## src/rtl/sim_run_ctrl.sv

```systemverilog
// sim_run_ctrl
//   Run controller for the pipelined RV32 core. Holds the core in reset for a
//   fixed number of cycles after controller reset, then lets it run while
//   watching for end-of-test: a tohost mailbox write (pass/fail), a global
//   timeout, or a retire stall (hang). The first terminal condition is latched
//   and kept until the next rst, together with cycle and retired-instruction
//   counters frozen at their last RUN values.
//
// Ports
//   clk, rst          system clock, synchronous active-high reset
//   core_rst          registered active-high reset to the core
//   retire_valid      one pulse per retired instruction
//   mem_wr_en/addr/data  snooped data-memory write port
//   done              any terminal state reached (sticky)
//   pass/fail/timeout/hang  individual terminal flags (sticky, one-hot)
//   fail_code         upper DATA_WIDTH-1 bits of the failing tohost value
//   state             FSM state: 0 HOLD, 1 RUN, 2 PASS, 3 FAIL, 4 TIMEOUT, 5 HANG
//   cycle_count       RUN cycles elapsed (saturating)
//   instret_count     retire pulses seen in RUN (saturating)
module sim_run_ctrl #(
  parameter int                    ADDR_WIDTH     = 32,
  parameter int                    DATA_WIDTH     = 32,
  parameter logic [ADDR_WIDTH-1:0] TOHOST_ADDR    = 32'h0000_1000,
  parameter int                    RESET_CYCLES   = 2,
  parameter int                    TIMEOUT_CYCLES = 100000,
  parameter int                    STALL_LIMIT    = 64,
  parameter int                    CNT_WIDTH      = 32
) (
  input  logic                  clk,
  input  logic                  rst,
  output logic                  core_rst,
  input  logic                  retire_valid,
  input  logic                  mem_wr_en,
  input  logic [ADDR_WIDTH-1:0] mem_wr_addr,
  input  logic [DATA_WIDTH-1:0] mem_wr_data,
  output logic                  done,
  output logic                  pass,
  output logic                  fail,
  output logic                  timeout,
  output logic                  hang,
  output logic [DATA_WIDTH-2:0] fail_code,
  output logic [2:0]            state,
  output logic [CNT_WIDTH-1:0]  cycle_count,
  output logic [CNT_WIDTH-1:0]  instret_count
);

  typedef enum logic [2:0] {
    ST_HOLD    = 3'd0,
    ST_RUN     = 3'd1,
    ST_PASS    = 3'd2,
    ST_FAIL    = 3'd3,
    ST_TIMEOUT = 3'd4,
    ST_HANG    = 3'd5
  } state_e;

  localparam int HOLD_W  = (RESET_CYCLES > 1) ? $clog2(RESET_CYCLES) : 1;
  localparam int STALL_W = (STALL_LIMIT > 1) ? $clog2(STALL_LIMIT) : 1;

  localparam logic [HOLD_W-1:0]    HOLD_LAST    = HOLD_W'(RESET_CYCLES - 1);
  localparam logic [STALL_W-1:0]   STALL_LAST   = STALL_W'((STALL_LIMIT > 0) ? STALL_LIMIT - 1 : 0);
  localparam logic [CNT_WIDTH-1:0] TIMEOUT_LAST = CNT_WIDTH'(TIMEOUT_CYCLES - 1);
  localparam logic [CNT_WIDTH-1:0] CNT_MAX      = '1;
  localparam logic [DATA_WIDTH-1:0] DATA_ONE    = DATA_WIDTH'(1);

  state_e                state_q, state_d;
  logic [HOLD_W-1:0]     hold_q, hold_d;
  logic [STALL_W-1:0]    stall_q, stall_d;
  logic [CNT_WIDTH-1:0]  cycle_q, cycle_d;
  logic [CNT_WIDTH-1:0]  instret_q, instret_d;
  logic [DATA_WIDTH-2:0] fail_code_q, fail_code_d;
  logic                  core_rst_q, core_rst_d;
  logic                  done_q, done_d;
  logic                  pass_q, pass_d;
  logic                  fail_q, fail_d;
  logic                  timeout_q, timeout_d;
  logic                  hang_q, hang_d;
  logic                  tohost_hit;

  // Next-state and counter logic. Terminal states hold everything, so the
  // counters keep the value written on the last RUN edge (which itself still
  // counts, e.g. a retire coinciding with the pass write).
  always_comb begin
    state_d     = state_q;
    hold_d      = hold_q;
    stall_d     = stall_q;
    cycle_d     = cycle_q;
    instret_d   = instret_q;
    fail_code_d = fail_code_q;
    tohost_hit  = mem_wr_en && (mem_wr_addr == TOHOST_ADDR);

    case (state_q)
      ST_HOLD: begin
        if (hold_q == HOLD_LAST) begin
          state_d = ST_RUN;
        end else begin
          hold_d = hold_q + HOLD_W'(1);
        end
      end

      ST_RUN: begin
        if (cycle_q != CNT_MAX) begin
          cycle_d = cycle_q + CNT_WIDTH'(1);
        end
        if (retire_valid && (instret_q != CNT_MAX)) begin
          instret_d = instret_q + CNT_WIDTH'(1);
        end
        if (STALL_LIMIT > 0) begin
          if (retire_valid) begin
            stall_d = '0;
          end else if (stall_q != STALL_LAST) begin
            stall_d = stall_q + STALL_W'(1);
          end
        end

        // Priority: tohost write, then timeout, then hang.
        if (tohost_hit && (mem_wr_data == DATA_ONE)) begin
          state_d = ST_PASS;
        end else if (tohost_hit && mem_wr_data[0]) begin
          state_d     = ST_FAIL;
          fail_code_d = mem_wr_data[DATA_WIDTH-1:1];
        end else if (cycle_q == TIMEOUT_LAST) begin
          state_d = ST_TIMEOUT;
        end else if ((STALL_LIMIT > 0) && !retire_valid && (stall_q == STALL_LAST)) begin
          state_d = ST_HANG;
        end
      end

      ST_PASS, ST_FAIL, ST_TIMEOUT, ST_HANG: begin
        state_d = state_q;
      end

      default: begin
        state_d = ST_HOLD;
      end
    endcase

    // Outputs are decoded from the next state so they land in flops
    // alongside the state register.
    core_rst_d = (state_d == ST_HOLD);
    pass_d     = (state_d == ST_PASS);
    fail_d     = (state_d == ST_FAIL);
    timeout_d  = (state_d == ST_TIMEOUT);
    hang_d     = (state_d == ST_HANG);
    done_d     = pass_d || fail_d || timeout_d || hang_d;
  end

  always_ff @(posedge clk) begin
    if (rst) begin
      state_q     <= ST_HOLD;
      hold_q      <= '0;
      stall_q     <= '0;
      cycle_q     <= '0;
      instret_q   <= '0;
      fail_code_q <= '0;
      core_rst_q  <= 1'b1;
      done_q      <= 1'b0;
      pass_q      <= 1'b0;
      fail_q      <= 1'b0;
      timeout_q   <= 1'b0;
      hang_q      <= 1'b0;
    end else begin
      state_q     <= state_d;
      hold_q      <= hold_d;
      stall_q     <= stall_d;
      cycle_q     <= cycle_d;
      instret_q   <= instret_d;
      fail_code_q <= fail_code_d;
      core_rst_q  <= core_rst_d;
      done_q      <= done_d;
      pass_q      <= pass_d;
      fail_q      <= fail_d;
      timeout_q   <= timeout_d;
      hang_q      <= hang_d;
    end
  end

  assign state         = state_q;
  assign core_rst      = core_rst_q;
  assign done          = done_q;
  assign pass          = pass_q;
  assign fail          = fail_q;
  assign timeout       = timeout_q;
  assign hang          = hang_q;
  assign fail_code     = fail_code_q;
  assign cycle_count   = cycle_q;
  assign instret_count = instret_q;

endmodule

```

## config.mk

```make
export PLATFORM = ihp-sg13g2
export DESIGN_NAME = sim_run_ctrl
export DESIGN_NICKNAME = d
export VERILOG_FILES = /design/src/rtl/sim_run_ctrl.sv
export SDC_FILE = /design/constraint.sdc
export NUM_CORES = 1
export LEC_CHECK = 0
export ABC_AREA = 1
export BUFFER_PORTS_ARGS = -buffer_cell sg13g2_buf_2
export CORE_UTILIZATION = 55
export DETAILED_ROUTE_END_ITERATION = 8
export PLACE_DENSITY_LB_ADDON = 0.15
export RECOVER_POWER = 50
export SLEW_MARGIN = 20
export SYNTH_ARGS = -nofsm -noshare
export SYNTH_HDL_FRONTEND = slang
export SYNTH_SLANG_ARGS = --single-unit
```

## constraint.sdc

```tcl
create_clock -name clk -period 4.75 [get_ports clk]
set_clock_uncertainty 0.2 [all_clocks]
set_input_delay 0.7125 -clock clk [delete_from_list [all_inputs] [get_ports clk]]
set_output_delay 0.7125 -clock clk [all_outputs]
set_load 0.05 [all_outputs]
```

* After elaboration in Yosys (flattened, before gate mapping)
Cells that the tools add are included.
Storage, ports and cells: bits in registers 111, word-level logic and storage cells 59
Cells by class: muxes and demuxes 9, equality and inequality tests 16, add/sub/neg operators 4, bitwise gates (word level) 1, reduce and logical (&&, ||, !) cells 17
Operators by type and width (count):
- $add A32 B1 Y32 const B | 2
- $ne A32 B32 Y1 const B | 2
- $eq A32 B1 Y1 const B | 1
- $eq A32 B13 Y1 const B | 1
- $eq A32 B17 Y1 const B | 1
- $mux W3 | 5
- $eq A3 B2 Y1 const B | 4
- $eq A3 B3 Y1 const B | 4
- $mux W6 | 2
- $pmux W3 S3 | 1
- $add A6 B1 Y6 const B | 1
- $eq A6 B6 Y1 const B | 1
- $logic_not A3 Y1 | 2
- $ne A6 B6 Y1 const B | 1
- $reduce_and A2 Y1 | 3
- $logic_and A1 B1 Y1 | 5
- $reduce_or A4 Y1 | 1
- $eq A3 B1 Y1 const B | 1
- $logic_or A1 B1 Y1 | 3
- $reduce_and A3 Y1 | 1
- $reduce_bool A2 Y1 | 1
- $add A1 B1 Y1 const B | 1
- $logic_not A1 Y1 | 1
- $mux W1 | 1
- $not A1 Y1 | 1

* Logic depth before layout (Yosys ltp)
Gate-level depths: netlist of run 1.
word-level depth 11, depth in mapped cells 16, gate-level depth less buffers 16

* Least setup slack after synthesis of run 1
Ideal clock, no wire load.
kind reg-to-reg, from reg cycle_q[0] (netlist: cycle_count[0]), to reg cycle_q[5] (netlist: cycle_count[5]), stages on the path, launching flop included 16, slack 2.438 ns, period minus slack after synthesis 2.312 ns, path buffers 3, setup time 0.126 ns, data arrival time 1.986 ns, path through dfrbpq_1 nand2_2 nor3_2 nand4_1 nor3_2 nand4_1 nor3_1 nand4_1 nor3_1 nand4_1 buf_2 nand2_2 buf_8 buf_4 nand2_1 a21oi_1
On the way: word-level cells in the longest chain between the ends 2, elaborated cells on any way between the ends 3
RTL lines:
- start, declared | line 68 | logic [CNT_WIDTH-1:0] cycle_q, cycle_d;
- start signal, assigned | line 165 | cycle_q <= cycle_d;
- branches (longest 2 deep; another with $add A32 B1 Y32)
Parallel ways; which one is timed is not known. A chain may end at the register's enable or synchronous reset.

* Worst setup path in the final report of run 1
from reg cycle_q[0] (netlist: cycle_count[0]), to reg cycle_q[9] (netlist: cycle_count[9])
Same word-level chain as after synthesis.

==> impl_metrics.yaml, run 1 <==
timing:
  slew_headroom_pct: 83.9
  max_freq_mhz: 341
  timing.setup.tns_ns: 0
  fin_crit_sh_pct: 61.7
  grt_setup_unrepaired: "no"
  fin_ws_ns: 1.82
  tightest_slew_ns: 0.404
  setup_violations: 0
  drv_fanout: 1
  fin_crit_ns: 2.93
  timing.final.max_slew_violations: 0
  hold_viol: 0
route:
  vias_per_cell: 5.25
  drt-total-wl_um: 21100
  drt_iter0_drc: 202
  wl_metal3_um: 8600
  post_drt_wl_per_cell_um: 21.1
  drc: 0
  ant_nets: 0
  drt_pass1_iterations: 4
  drt-metal2-wl_um: 12000
  wl_metal4_um: 508
  vias: 5252
cells_and_area:
  seq_area_mm2: 0.00544
  drive_above_1_share_pct: 11.1
  layout_commonest_cell: "buf_1"
  postLayoutCoreUtil_pct: 71.2
  mostFrequentLayoutCells: "buf_1, dfrbpq_1, tiehi"
  multi_input_area_mm2: 0.00401
  area_growth_pct: 25.0
  stdcell_area_mm2: 0.0128
  antenna_cells: 0
  nFillCells: 978
  layout.nets: 1070
  stdcell_count: 1001
clock_tree:
  cts_htree_levels: 4
  post-cts-setup-buffers: 0
  cts_buffers: 17
  cts.repair.resized: 0
  path_clk_slew_ns: 0.04
  hold_buffers: 0
  clock-sinks: 111
  clock-root-buffer: "buf_4"
  cts_tree: "done"
  insertion_delay_ns: 0.34
  clockBufferDepth: 2
grt:
  grt_usage_pct: 9.65
  grt_first_pass_wirelength_um: 32800
  antenna_found_initial: 0
  grt_pass1_vias: 5217
  grt_max_degree: 17
  grt.overflow.total: 0
power:
  p_int_mw: 1.57
  pwr-share-clk_pct: 25.3
  leakage_nw: 361
  pwr-share-comb_pct: 5.6
  p_sw_share_pct: 15.6
  p_sw_mw: 0.290
  p_per_area_mw_per_mm2: 145
  vdd_drop_max_mv: 2.06
  seqPwrFrac_pct: 69.1
setup_path:
  path_max_fanout: 8
  cp.required_ns: 4.77
  cp_data_arrival_time_ns: 2.95
  critical_path.startpoint_type: "register"
  critPathBufInv: 2
  reg2reg_slack_ns: 1.82
  crit_chain: "nand2_2 -> nor3_2 -> nand4_1 -> nor3_2 -> nand4_1 -> nor3_1 -> nand4_1 -> nor3_1 -> nand4_1 -> nand2_2 -> buf_1 -> buf_1 -> nand2_1 -> nand2_1 -> nor2_1"
  crit_path_top_delay_cell: "nand4_1"
  setup.worst_path.class: "register to register"
  slowest_delay_ns: 0.39
  critPathCaptureType: "register"
  crit_top_cell: "nand4_1"
  cp_top_family: "simple AND/OR/NAND/NOR gates"
place:
  gp_congestion: 0.573
  dp_cells: 983
  pre_cts_ws_ns: 1.87
  hpwl_um: 17600
  port_buffers: 171
  dpl_cell_area_mm2: 0.0126
logic_synthesis:
  ys_seq_elements: 111
  synthTopCellsByArea: "dfrbpq_1, nand2_1, nor2_1, inv_1, a21oi_1"
  synth_cell_types: 29
  synth_largest_area_cell: "dfrbpq_1"
  synthFlopType: "dfrbpq_1"
  synth_area_per_cell_um2: 14.7
  synth_seq_area_share_pct: 53.0
  synth.top_cell.area_share_pct: 53.0
  ys_warn_count: 1
  syn_area_mm2: 0.0103
  synthCells: 697
die:
  dieArea_mm2: 0.0295
  nWellTaps: 0
  placementRows: 35
  start_util_pct: 56.9
  design.core.area_mm2: 0.0180
  die_x_um: 172
  die_h_um: 172
  num_io_pins: 172
flow_run:
  maxCapViolCount: 0
status:
  outcome: "complete, but fails checks"
  violations: "max-fanout violations"
worst_hold_path:
  hold_path.class: "register to register"
## state kept, by name (all words and copies together) (netlist names), 3 cells and up
signal         cells
cycle_count       32
fail_code         31
instret_count     32
stall_q            6
state              3
## worst paths after layout
check	from	end	cells past startpoint
worst min-delay path	stall_q[0]	stall_q[0]	2
worst max register to register	cycle_count[0]	cycle_count[9]	15
worst min register to register	stall_q[0]	stall_q[0]	2
worst max-delay path	cycle_count[0]	cycle_count[9]	15
## logic make-up after synthesis
kind of cell / Yosys count / synth area share (%)
buffers and inverters: 132 / 7.84
other: 1 / 0.0707
flip-flops: 111 / 53.0
AND/OR/NAND/NOR: 346 / 29.1
XOR/XNOR: 10 / 1.41
AO/OA/AOI/OAI: 97 / 8.64
## cell usage after synthesis (all sizes together), types with 3 or more instances
| master | instances |
|---|---|
| a21oi | 56 |
| and2 | 6 |
| and3 | 3 |
| buf | 26 |
| dfrbpq | 111 |
| inv | 106 |
| nand2 | 93 |
| nand2b | 7 |
| nand3 | 29 |
| nand4 | 17 |
| nor2 | 83 |
| nor2b | 29 |
| nor3 | 57 |
| nor4 | 21 |
| o21ai | 39 |
| xnor2 | 9 |
## through the flow
step | total power, mW | hold slack (ns)
final | 1.86 | 0.102
after global routing | 1.91 | 0.120
after CTS | 1.87 | 0.101
after detailed placement | 1.40 | 0.0923
after global placement | 1.40 | 0.0888
after floorplan | 1.36 | 0.0724
## routing by layer
metal,track usage [%],part of all wire (%)
Metal2,25.7,57
Metal5,0,0
Metal3,14.2,41
Metal4,0,2.4
## tightest hold or removal path: cells and delay by family (launching register included)
family	cells	cell delay, ns
flip-flops	1	0.19
AO/OA/AOI/OAI	1	0.05
AND/OR/NAND/NOR	1	0.04
## power groups by stage
stage | Combinational [mW] | Sequential, mW | Clock (mW)
detailed placement | 0.105 | 1.30 | 0
global route | 0.116 | 1.28 | 0.516
floorplan | 0.0516 | 1.31 | 0
global placement | 0.103 | 1.30 | 0
finish | 0.105 | 1.28 | 0.469
CTS | 0.105 | 1.28 | 0.483
## final cells by class
cell class / count / share of cell area [%]
sequential: 111 / 42.4
multi-input combinational: 453 / 31.2
timing repair buffer: 202 / 12.5
tie: 111 / 6.28
inverter: 106 / 4.52
clock buffer: 17 / 3.05
clock inverter: 1 / 0.0424
No activity file was read; power rests on OpenSTA's default activity.
==> inputs of run 2 (changes only) <==
--- a/config.mk
+++ b/config.mk
@@ -5,9 +5,9 @@
 export SDC_FILE = /design/constraint.sdc
 export NUM_CORES = 1
 export LEC_CHECK = 0
-export ABC_AREA = 1
+export ABC_AREA = 0
 export BUFFER_PORTS_ARGS = -buffer_cell sg13g2_buf_2
-export CORE_UTILIZATION = 55
+export CORE_UTILIZATION = 48
 export DETAILED_ROUTE_END_ITERATION = 8
 export PLACE_DENSITY_LB_ADDON = 0.15
 export RECOVER_POWER = 50
==> constraint.sdc (replaced) <==
create_clock -name clk -period 2.55 [get_ports clk]
set_clock_uncertainty 0.2 [all_clocks]
set_input_delay 0.3825 -clock clk [delete_from_list [all_inputs] [get_ports clk]]
set_output_delay 0.3825 -clock clk [all_outputs]
set_load 0.05 [all_outputs]
==> impl_metrics.yaml, run 2 <==
power:
  power_mw: 3.91
  pwr-share-clk_pct: 36.2
  p_sw_mw: 0.563
  vdd_drop_max_mv: 4.82
  pwr-share-comb_pct: 3.2
  p_per_area_mw_per_mm2: 293
  seqPwrFrac_pct: 60.6
  p_sw_share_pct: 14.4
  leakage_nw: 541
  p_int_mw: 3.35
die:
  num_io_pins: 172
  die_h_um: 183
  start_util_pct: 49.6
  design.core.area_mm2: 0.0212
  placementRows: 38
  dieArea_mm2: 0.0334
  die_x_um: 183
  nWellTaps: 0
grt:
  grt_max_degree: 17
  grt_first_pass_wirelength_um: 34900
  grt_usage_pct: 9.00
  grt.overflow.total: 0
  antenna_found_initial: 0
  grt_pass1_vias: 5258
route:
  vias: 5154
  drt_iter0_drc: 396
  post_drt_wl_per_cell_um: 23.4
  vias_per_cell: 5.44
  ant_nets: 0
  drt_pass1_iterations: 4
  drt-total-wl_um: 22200
  drc: 0
setup_path:
  crit_path_start: "cycle_count[5]"
  cp_data_arrival_time_ns: 1.98
  setup.worst_path.class: "register to register"
  endpoint: "cycle_count[11]"
  critical_path.startpoint_type: "register"
  cp.required_ns: 2.52
  reg2reg_to: "cycle_count[11]"
  critPathCaptureType: "register"
  path_max_fanout: 8
  worst-r2r-cell-count: 7
  reg2reg_slack_ns: 0.54
  worstReg2RegStart: "cycle_count[5]"
logic_synthesis:
  ys_top_cells_by_count: "dfrbpq_1, nand2_1, nor2_1"
  synth_seq_area_share_pct: 51.8
  ys_warn_count: 1
  synth_cell_types: 32
  synth_largest_area_cell: "dfrbpq_1"
  synthFlopType: "dfrbpq_1"
  synthCells: 645
  synthTopCellsByArea: "dfrbpq_1, xnor2_1, nand2_1, nor2_1, a21oi_1"
  yosysMostFrequentCell: "dfrbpq_1"
  synth.top_cell.area_share_pct: 51.8
  syn_area_mm2: 0.0105
  synth_area_per_cell_um2: 16.3
  ys_seq_elements: 111
place:
  dp_cells: 929
  dpl_cell_area_mm2: 0.0128
  hpwl_um: 18300
  gp_congestion: 0.522
  port_buffers: 171
  pre_cts_ws_ns: 0.438
clock_tree:
  clock-sinks: 111
  cts.repair.resized: 0
  clock-root-buffer: "buf_8"
  cts_buffers: 17
  cts_tree: "done"
  cts_htree_levels: 4
  path_clk_slew_ns: 0.03
  clockBufferDepth: 2
  hold_buffers: 0
  insertion_delay_ns: 0.30
  post-cts-setup-buffers: 0
cells_and_area:
  layout_commonest_cell: "buf_1"
  antenna_cells: 0
  drive_above_1_share_pct: 10.1
  postLayoutCoreUtil_pct: 63.1
  stdcell_count: 947
  mostFrequentLayoutCells: "buf_1, dfrbpq_1, tiehi"
  area_growth_pct: 27.3
  stdcell_area_mm2: 0.0134
  layout.nets: 1016
status:
  outcome: "complete, but fails checks"
  violations: "max-fanout violations"
timing:
  timing.setup.tns_ns: 0
  setup_violations: 0
  timing.final.max_slew_violations: 0
  tightest_slew_ns: 0.452
  holdWs_ns: 0.0370
  slew_headroom_pct: 82.0
  grt_setup_unrepaired: "no"
  fin_ws_ns: 0.538
  drv_fanout: 1
  fin_crit_ns: 2.01
  fin_crit_sh_pct: 78.9
  max_freq_mhz: 497
  hold_viol: 0
flow_run:
  maxCapViolCount: 0
worst_hold_path:
  hold_path.class: "primary input to register"
==> run 2: final cells by class <==
| type | instances | area [um2] |
|---|---|---|
| Clock buffer | 17 | 749 |
| Clock inverter | 1 | 5.44 |
| Fill cell | 1138 | 7810 |
| Inverter | 23 | 125 |
| Multi-Input combinational cell | 471 | 4560 |
| Sequential cell | 111 | 5440 |
| Tie cell | 111 | 806 |
| Timing Repair Buffer | 213 | 1680 |
==> run 2: critical path, stage by stage (launching register included) <==
cell	delay (ns)
dfrbpq_1	0.27
nand4_1	0.17
nor4_1	0.40
and3_1	0.31
buf_1	0.18
a21oi_1	0.15
a21o_1	0.15
a21oi_1	0.07
==> run 2: cells by family (layout without fill, tap and decap cells) <==
group                     count (synthesis)  count (layout)  share of synthesized area (%)
and+or+nand+nor                         343             343                           29.0
DFF                                     111             111                           51.8
AOI/OAI and AO/OA                        69              69                           6.19
buffers and inverters                    62             254                           4.68
xor gates and xnor gates                 56              56                           7.74
muxes                                     3               3                          0.518
other                                     1             111                         0.0691
==> run 2: per-layer routing <==
metal	global-route usage, %	up-vias	wire length, um
Metal1	-	2773	-
Metal2	21.4	2286	11000
Metal3	15.1	95	10600
Metal4	0.175	0	562
Metal5	0	-	0
==> run 2: power by group through the flow <==
| stage | clock (mW) | sequential [mW] | combinational (mW) |
|---|---|---|---|
| 2_1_floorplan | 0 | 2.40 | 0.0549 |
| 3_3_place_gp | 0 | 2.39 | 0.120 |
| 3_5_place_dp | 0 | 2.39 | 0.122 |
| 4_1_cts | 1.45 | 2.37 | 0.122 |
| 5_1_grt | 1.51 | 2.37 | 0.139 |
| 6_report | 1.42 | 2.37 | 0.125 |
==> run 2: worst min-delay path by stage <==
| stage | cells after the start | to | startpoint | slack [ns] |
|---|---|---|---|---|
| after CTS | 2 | stall_q[0] | rst | 0.03 |
| after global placement | 2 | hold_q | hold_q | 0.07 |
| after floorplan | 2 | hold_q | hold_q | 0.06 |
| final | 2 | stall_q[0] | rst | 0.04 |
| after detailed placement | 2 | hold_q | hold_q | 0.08 |
| after global routing | 2 | stall_q[0] | rst | 0.02 |
==> inputs of run 3 (changes only) <==
--- a/config.mk
+++ b/config.mk
@@ -7,7 +7,7 @@
 export LEC_CHECK = 0
 export ABC_AREA = 0
 export BUFFER_PORTS_ARGS = -buffer_cell sg13g2_buf_2
-export CORE_UTILIZATION = 48
+export CORE_UTILIZATION = 54
 export DETAILED_ROUTE_END_ITERATION = 8
 export PLACE_DENSITY_LB_ADDON = 0.15
 export RECOVER_POWER = 50
==> constraint.sdc (replaced) <==
create_clock -name clk -period 2 [get_ports clk]
set_clock_uncertainty 0.2 [all_clocks]
set_input_delay 0.3 -clock clk [delete_from_list [all_inputs] [get_ports clk]]
set_output_delay 0.3 -clock clk [all_outputs]
set_load 0.05 [all_outputs]
==> impl_metrics.yaml, run 3 (synthesis gave the netlist of run 2 again) <==
status:
  outcome: "complete, but fails checks"
  violations: "max-fanout violations"
clock_tree:
  cts_htree_levels: 4
  insertion_delay_ns: 0.30
  cts_buffers: 17
  clockBufferDepth: 2
  clock-sinks: 111
  cts_tree: "done"
  clock-root-buffer: "buf_8"
  path_clk_slew_ns: 0.03
route:
  drt-total-wl_um: 22800
  ant_nets: 0
  drc: 0
  vias: 5406
  vias_per_cell: 5.46
  drt_pass1_iterations: 4
  drt_iter0_drc: 281
  post_drt_wl_per_cell_um: 23.0
setup_path:
  path_max_fanout: 8
  worst-r2r-cell-count: 7
  critPathCaptureType: "register"
  cp_data_arrival_time_ns: 1.91
  crit_chain: "dlygate4sd3_1 -> buf_2 -> nor4_1 -> nand4_1 -> nor4_2 -> buf_1 -> nor4_2 -> buf_2 -> buf_2 -> nand2_1 -> a21oi_1"
  reg2reg_slack_ns: 0.11
  cp.required_ns: 1.97
  crit_top_cell: "buf_2"
  crit_path_top_delay_cell: "dlygate4sd3_1"
  worstReg2RegStart: "instret_count[13]"
  critical_path.startpoint_type: "primary input"
  reg2reg_to: "instret_count[15]"
  slowest_delay_ns: 0.36
  setup.worst_path.class: "primary input to register"
cells_and_area:
  postLayoutCoreUtil_pct: 74.1
  layout.nets: 1060
  layout_commonest_cell: "buf_1"
  drive_above_1_share_pct: 10.1
  mostFrequentLayoutCells: "buf_1, dfrbpq_1, tiehi"
  antenna_cells: 0
  area_growth_pct: 33.3
grt:
  grtUsagemetal3_pct: 16.0
  antenna_found_initial: 0
  grt_util_metal4_pct: 0.0297
  grt_usage_pct: 10.1
  grt.overflow.total: 0
  grt_max_degree: 17
  grt_first_pass_wirelength_um: 36100
  grt_pass1_vias: 5529
  metal2_usage_pct: 25.6
  top_usage_layer: "Metal2"
worst_hold_path:
  hold_end: "fail_code[28]"
  hold_path.startpoint: "mem_wr_data[29]"
  whs_path_depth: 3
  hold_path.class: "primary input to register"
die:
  start_util_pct: 55.6
  nWellTaps: 0
  placementRows: 36
  dieArea_mm2: 0.0304
  num_io_pins: 172
  die_x_um: 174
  design.core.area_mm2: 0.0189
  die_h_um: 174
timing:
  grt_setup_unrepaired: "no"
  fin_crit_ns: 1.94
  drv_fanout: 1
  timing.final.max_slew_violations: 0
  setup_violations: 0
  hold_viol: 0
  slew_headroom_pct: 84.6
  fin_crit_sh_pct: 96.8
  max_freq_mhz: 517
  tightest_slew_ns: 0.387
  timing.setup.tns_ns: 0
power:
  vdd_drop_max_mv: 6.89
  p_per_area_mw_per_mm2: 359
  leakage_nw: 382
place:
  gp_congestion: 0.613
  hpwl_um: 18000
  port_buffers: 171
flow_run:
  maxCapViolCount: 0
-- run 3: cell types whose count changed in the layout (fill, tap and decap cells not counted) --
| cell | before | now |
|---|---|---|
| dlygate4sd3_1 | 0 | 30 |
| buf_2 | 72 | 74 |
| nor2_1 | 87 | 88 |
| nor4_1 | 28 | 26 |
| nor4_2 | 3 | 5 |
| buf_1 | 141 | 152 |
| buf_8 | 1 | 2 |
| nor2_2 | 3 | 2 |
-- run 3: cell type report --
class                   instances  area [um2]
repair buffers                257        2290
fillers                       873        4890
tie cells                     111         806
multi-input cells             471        4580
clock buffers                  17         749
inverters                      23         125
flip-flops and latches        111        5440
clock inverters                 1        5.44
-- run 3: critical path: cells and delay by family --
| kind | cells | cell delay (ns) |
|---|---|---|
| buffers and inverters | 5 | 0.82 |
| and+or+nand+nor | 5 | 0.71 |
| AOI/OAI and AO/OA | 1 | 0.09 |
-- run 3: power breakdown --
| part | total (mW) | internal (mW) | switching, mW |
|---|---|---|---|
| combinational | 0.195 | 0.0867 | 0.108 |
| clock | 1.81 | 1.20 | 0.611 |
| sequential | 3.02 | 3.01 | 0.00686 |
| total | 5.03 | 4.30 | 0.727 |
-- run 3: worst max path at each step --
stage,start,cells past startpoint,slack [ns],end
floorplan,instret_count[15],7,0.25,instret_count[1]
global placement,mem_wr_addr[8],9,0.14,fail_code[3]
detailed placement,mem_wr_addr[8],9,0.10,fail_code[7]
CTS,mem_wr_data[7],11,0.06,fail_code[7]
global route,mem_wr_data[2],11,0.008,fail_code[5]
finish,mem_wr_data[2],11,0.06,fail_code[5]
-- run 3: through the flow --
step / power [mW] / instance area (um2) / setup WS (ns) / hold WS (ns) / instances
final: 5.03 / 14000 / 0.0646 / 0.0142 / 991
after global routing: 5.15 / 14000 / 0.00785 / 0.0266 / 991
after CTS: 5.05 / 14100 / 0.0552 / 0.00609 / 988
after detailed placement: 3.20 / 12900 / 0.101 / 0.0780 / 940
after global placement: 3.20 / 12900 / 0.136 / 0.0753 / 940
after floorplan: 3.13 / 11300 / 0.247 / 0.0624 / 755
-- run 3: layer usage --
metal	routed length, um	vias up	part of all wire [%]
Metal4	408	2	1.8
Metal1	-	2862	-
Metal3	10300	111	45
Metal5	7	-	0.031
Metal2	12100	2431	53
-- run 3: repair_timing --
action | 4_1_cts | 5_1_grt
hold buffers | 30 | 0
hold endpoints to repair | 32 | 0
gates resized for setup | 0 | 3
setup buffers | 0 | 3
endpoints found under the setup margin | 0 | 28
